## config.mk

```make
export PLATFORM = asap7
export DESIGN_NAME = mem_arbiter
export DESIGN_NICKNAME = d
export VERILOG_FILES = /design/src/rtl/cpu_types_pkg.sv /design/src/rtl/arb_picker.sv /design/src/rtl/mem_arbiter.sv
export SDC_FILE = /design/constraint.sdc
export NUM_CORES = 1
export LEC_CHECK = 0
export ABC_AREA = 0
export CORE_ASPECT_RATIO = 1.75
export CORE_MARGIN = 2.5
export CORE_UTILIZATION = 60
export CORNER = BC
export DETAILED_ROUTE_END_ITERATION = 8
export DONT_BUFFER_PORTS = 1
export PLACE_DENSITY = 0.88
export SETUP_SLACK_MARGIN = 15.0
export SLEW_MARGIN = 25
export SYNTH_ARGS = -nofsm -noshare
export SYNTH_HDL_FRONTEND = slang
export SYNTH_SLANG_ARGS = --single-unit
```

## constraint.sdc

```tcl
# times in ps, capacitances in fF
create_clock -name CLK -period 650 [get_ports CLK]
set_input_delay 65 -clock CLK [delete_from_list [all_inputs] [get_ports CLK]]
set_output_delay 65 -clock CLK [all_outputs]
set_load 2 [all_outputs]
```

## src/rtl/cpu_types_pkg.sv

```systemverilog
// rtl/cpu_types_pkg.sv - shared CPU/memory types for the cache-to-RAM path
package cpu_types_pkg;

    typedef logic [31:0] word_t;

    // RAM handshake state as reported by the RAM model
    typedef enum logic [1:0] {
        FREE   = 2'd0,
        BUSY   = 2'd1,
        ACCESS = 2'd2,
        ERROR  = 2'd3
    } ramstate_t;

    // Arbitration policy of the memory arbiter
    typedef enum logic {
        ARB_FIXED = 1'b0,
        ARB_RR    = 1'b1
    } arbmode_t;

    // Memory arbiter control states
    typedef enum logic {
        ARB_IDLE = 1'b0,
        ARB_BUSY = 1'b1
    } arbstate_t;

    // Width of an index over n items, never narrower than one bit
    function automatic int idx_width(input int n);
        return (n > 1) ? $clog2(n) : 1;
    endfunction

endpackage

```

## src/rtl/arb_picker.sv

```systemverilog
// rtl/arb_picker.sv - combinational winner selection, fixed priority or round robin
module arb_picker
    import cpu_types_pkg::*;
#(
    parameter int NREQ  = 2,
    parameter int IDX_W = idx_width(NREQ)
) (
    input  logic [NREQ-1:0]  active_i,
    input  logic [IDX_W-1:0] base_i,
    input  arbmode_t         mode_i,
    output logic [IDX_W-1:0] winner_o,
    output logic             any_valid_o
);

    logic [IDX_W:0]   sum;
    logic [IDX_W-1:0] idx;

    // Scan from the farthest candidate back to the nearest so the nearest active one sticks
    always_comb begin
        winner_o    = '0;
        any_valid_o = |active_i;
        sum         = '0;
        idx         = '0;
        for (int k = NREQ - 1; k >= 0; k--) begin
            if (mode_i == ARB_RR) begin
                sum = {1'b0, base_i} + (IDX_W + 1)'(k);
                if (sum >= (IDX_W + 1)'(NREQ)) begin
                    sum = sum - (IDX_W + 1)'(NREQ);
                end
            end else begin
                sum = (IDX_W + 1)'(k);
            end
            idx = sum[IDX_W-1:0];
            if (active_i[idx]) begin
                winner_o = idx;
            end
        end
    end

endmodule

```

## src/rtl/mem_arbiter.sv

```systemverilog
// rtl/mem_arbiter.sv - NREQ-way burst arbiter in front of the single-ported RAM
module mem_arbiter
    import cpu_types_pkg::*;
#(
    parameter int       NREQ  = 2,
    parameter int       BURST = 2,
    parameter arbmode_t MODE  = ARB_RR
) (
    input  logic               CLK,
    input  logic               RST,
    input  logic [NREQ-1:0]    req_ren,
    input  logic [NREQ-1:0]    req_wen,
    input  word_t [NREQ-1:0]   req_addr,
    input  word_t [NREQ-1:0]   req_store,
    output logic [NREQ-1:0]    req_wait,
    output word_t              req_load,
    output logic [NREQ-1:0]    req_err,
    output logic               ramREN,
    output logic               ramWEN,
    output word_t              ramaddr,
    output word_t              ramstore,
    input  word_t              ramload,
    input  ramstate_t          ramstate
);

    localparam int IDX_W  = idx_width(NREQ);
    localparam int BEAT_W = idx_width(BURST);

    arbstate_t         state_q, state_d;
    logic [IDX_W-1:0]  grant_q, grant_d;
    logic [BEAT_W-1:0] beat_q, beat_d;
    logic [IDX_W-1:0]  rr_ptr_q, rr_ptr_d;
    logic              is_write_q, is_write_d;

    logic [NREQ-1:0]   active;
    logic [IDX_W-1:0]  pick;
    logic              any_valid;
    logic              busy, abort, drive, ack, err, last_beat;

    assign active = req_ren | req_wen;

    arb_picker #(
        .NREQ (NREQ)
    ) u_picker (
        .active_i    (active),
        .base_i      (rr_ptr_q),
        .mode_i      (MODE),
        .winner_o    (pick),
        .any_valid_o (any_valid)
    );

    // Abort detection and RAM-side / requester-side output muxing
    always_comb begin
        busy      = (state_q == ARB_BUSY);
        abort     = busy && (!active[grant_q] || (req_wen[grant_q] != is_write_q));
        drive     = busy && !abort;
        ack       = drive && (ramstate == ACCESS) && !RST;
        err       = drive && (ramstate == ERROR) && !RST;
        last_beat = (beat_q == BEAT_W'(BURST - 1));

        ramREN    = drive && !is_write_q;
        ramWEN    = drive && is_write_q;
        ramaddr   = busy ? (req_addr[grant_q] + (word_t'(beat_q) << 2)) : '0;
        ramstore  = busy ? req_store[grant_q] : '0;

        req_wait  = '1;
        req_err   = '0;
        req_load  = '0;
        if (ack) begin
            req_wait[grant_q] = 1'b0;
            req_load          = ramload;
        end
        if (err) begin
            req_err[grant_q] = 1'b1;
        end
    end

    // Next-state logic: arbitrate in idle, walk beats in busy, release on finish or abort
    always_comb begin
        state_d    = state_q;
        grant_d    = grant_q;
        beat_d     = beat_q;
        rr_ptr_d   = rr_ptr_q;
        is_write_d = is_write_q;
        if (state_q == ARB_IDLE) begin
            if (any_valid) begin
                state_d    = ARB_BUSY;
                grant_d    = pick;
                is_write_d = req_wen[pick];
                beat_d     = '0;
            end
        end else if (abort || (ack && last_beat)) begin
            state_d = ARB_IDLE;
            beat_d  = '0;
            if (MODE == ARB_RR) begin
                rr_ptr_d = (grant_q == IDX_W'(NREQ - 1)) ? '0 : grant_q + 1'b1;
            end
        end else if (ack) begin
            beat_d = beat_q + 1'b1;
        end
    end

    // State registers with synchronous reset taking priority over every transition
    always_ff @(posedge CLK) begin
        if (RST) begin
            state_q    <= ARB_IDLE;
            grant_q    <= '0;
            beat_q     <= '0;
            rr_ptr_q   <= '0;
            is_write_q <= 1'b0;
        end else begin
            state_q    <= state_d;
            grant_q    <= grant_d;
            beat_q     <= beat_d;
            rr_ptr_q   <= rr_ptr_d;
            is_write_q <= is_write_d;
        end
    end

endmodule

```

==> parameters.txt <==
Parameter                              Value

Setup path
  Critical Path Source Type ... flop
  Critical path fanouts, max ... between 80 and 90
  Worst path bufs/invs ... 1
  Top cell by count, worst path ... AO21x1
  Internal reg-to-reg setup slack ... roughly 310 ps
  Critical path endpoint category ... primary output
  Critical path data required time ... just under 600 ps
  Worst path slowest cell ... INVx3
  Setup CP Type ... reg -> out
  Arrival time of data at the critical path endpoint ... about 400 ps
  Largest stage delay, worst path ... just over 90 ps
  Cell-by-cell trace of the critical path ... INVx3, AO21x1, AND3x4, AND5x1, AO21x1, AND3x1
  Cell family with the largest share of critical-path delay ... simple AND/OR/NAND/NOR gates

Timing
  Unrepaired setup endpoints after global routing ... false
  Fin crit period ... roughly 460 ps
  Final setup viols ... 0
  Final period util ... 0.704
  Slew margin rel. ... 0.452
  Number of max-slew violations in the final report ... 0
  Sum of negative setup slack ... 0 ps
  FMAX ... roughly 2200 MHz
  Final Hold Vio Count ... 0
  Measured slew at the worst slew-check pin ... ~180 ps
  Maximum clock skew at final layout ... 1.08 ps

Yosys
  Part of the Yosys area used for sequential elements ... 0.0362
  Library cell with the largest summed area after synthesis ... AND2x2
  Most instantiated flip-flop cell in the synthesis netlist ... DFFHQNx1
  Mean instance size in the synthesized netlist ... approximately 0.099 um^2
  Synth Instances ... between 400 and 500
  Count of state elements after synthesis ... 5
  Number of warnings reported in the yosys synthesis log ... 1
  Fraction of synthesis flops using an asynchronous set or reset pin ... 0
  Post-synth cell types ... 34
  Post-synth top area share ... 0.267
  Cells taking the most area after synthesis ... AND2x2 27%, AO21x1 16%, AND3x1 12%, BUFx2 5.4%, AO32x1 3.8%
  Post-synth design cell area ... 40.3 um^2
  Post-synth net total ... ~580

Flow run
  Number of max-cap violations ... 0

Clock network
  Num CTS Buffers ... 3
  Clock latency at the later pin of the worst-skew pair ... 26 ps
  Clock net sink count ... 5
  CTS Hold Bufs ... 0
  Depth of the CTS H-tree ... 1
  Clock tree from TritonCTS ... built
  Number of gates resized after CTS ... 0
  Max Buffers Root-to-Sink ... 2
  Clk slew on worst S/H paths ... between 9 and 10 ps
  Cell at the root of the clock tree ... BUFx2
  Post-CTS setup buffers ... 0

Global route
  GRT Residual Overflow ... 0
  Tot GR Track Use ... 0.102
  Largest net degree at the start of global routing ... 86
  Via count of the first global-routing pass ... 3,495
  First-pass GRT wire length ... around 2.2 mm

Route
  Number of remaining DRC errors ... 0
  Final WL ... about 1.6 mm
  WL M3 ... between 600 and 700 um
  Post-route M2 wirelength ... roughly 410 um
  M4 wire length ... roughly 380 um
  Routed via count ... between 3k and 4k
  Violation count after the first detailed-routing iteration ... approximately 220
  Detail-routed via count per cell ... around 8.3
  First-pass iteration count of the detailed router ... 4
  DRT antenna net count ... 0
  Wire length per cell ... 3.58 um

Place
  Port Buffers ... 0
  Dpl hpwl ... about 1.5 mm
  Routability congestion estimate from global placement ... 0.618
  Standard cell area after detailed placement ... 40.1 um^2

Power
  VDD IR max ... between 0.0006 and 0.0007 V
  Int Power ... between 70 and 80 uW
  Power density of the placed cells ... approximately 3400 nW/um^2
  Part of the total power dissipated in the clock network ... 0.095
  Net Switching ... between 60 and 70 uW
  Switching Share ... 0.465
  Gate power share ... 0.776
  Flop pwr share ... 0.129
  Static leakage power ... roughly 28 nW

Floorplan
  Floorplan Core Area ... about 64 um^2
  Die X-Extent ... 11.2 um
  Vertical die dimension ... roughly 16 um
  Die area ... between 150 and 200 um^2
  Starting Density ... 0.626
  IO Pins ... 270
  Number of cell rows ... 39

Final layout
  Cell area after layout ... 40.3 um^2
  Area growth syn-to-layout ... 0.218%
  Most frequent standard cell in the layout excluding fill and tap cells ... AND2x2
  Most frequent cells in the layout ... 123 x AND2x2, 73 x AO21x1, 55 x AND3x1
  Fillcell total ... approximately 340
  Number of nets in the layout ... between 500 and 600
  Share of post-route cells with drive strength above 1 ... 0.437
  Number of diodes ... 0

Run status
  Status ... finished clean

Worst hold path
  Class of the tightest hold or removal check ... in -> reg
[cell type report]
type	instances	area, um^2	area share
repair buffers	2	0.175	0.00434
clock buffers	4	0.292	0.00723
well taps	78	2.27	0.0564
flip-flops and latches	5	1.46	0.0361
multi-input cells	356	35.5	0.881
inverters	13	0.598	0.0148
[worst paths after layout]
kind,start,to,depth (start not counted)
max,grant_q$_SDFFE_PP0P_,ramaddr[28],6
min,RST,busy$_SDFF_PP0_,1
max reg2reg,grant_q$_SDFFE_PP0P_,rr_ptr_q$_SDFFE_PP0P_,5
min reg2reg,is_write_q$_SDFFE_PP0P_,is_write_q$_SDFFE_PP0P_,2
[cell families after synthesis]
group	count (synthesis)	synth area share
flops	5	0.0362
compound gates	110	0.275
xor+xnor	15	0.0605
buf+inv	47	0.0808
simple gates	231	0.548
[synth_stat cells, types with 6 or more instances]
master / number
AND2x2: 123
AO21x1: 73
AND3x1: 55
BUFx2: 30
AO32x1: 13
INVx1: 12
AND4x1: 9
NAND2x1: 9
XOR2x2: 8
AND5x1: 7
NAND3x1: 7
OA211x2: 6
[power by group through the flow]
| stage | registers, mW | logic [mW] | clock network, mW |
|---|---|---|---|
| detailed placement | 0.0177 | 0.106 | 0 |
| global placement | 0.0177 | 0.104 | 0 |
| CTS | 0.0175 | 0.106 | 0.0130 |
| global route | 0.0177 | 0.110 | 0.0135 |
| finish | 0.0175 | 0.105 | 0.0129 |
| floorplan | 0.0148 | 0.105 | 0 |
[worst register-to-register path, stage delays in order (launching register included)]
cell and delay, ps:
DFFHQNx1 93, INVx3 85, OR3x1 54, OA21x2 42, OA211x2 41, AOI211x1 11
[layer usage]
layer | vias to the layer above | track usage | part of all wire
M7 | - | 0 | 0
M6 | 0 | 0 | 0
M5 | 2 | 0.0729 | 0.14
M4 | 137 | 0.102 | 0.23
M3 | 457 | 0.179 | 0.38
M2 | 1802 | 0.156 | 0.25
M1 | 1391 | - | -
[flip-flops by register name (all words and copies together), names as in the netlist]
signal / flops
busy: 1
rr_ptr_q: 1
is_write_q: 1
grant_q: 1
beat_q: 1
[metrics by stage]
step / power, mW / utilization / worst slack [ps] / hold WS, ps / cells
detailed placement: 0.123 / 0.623 / 230 / 56.9 / 454
CTS: 0.136 / 0.628 / 201 / 32.5 / 458
global route: 0.141 / 0.628 / 176 / 31.6 / 458
finish: 0.136 / 0.628 / 192 / 32.7 / 458
floorplan: 0.120 / - / 362 / 53.0 / 408
global placement: 0.122 / 0.623 / 235 / 55.4 / 454
Power figures use the tool's default switching activity.
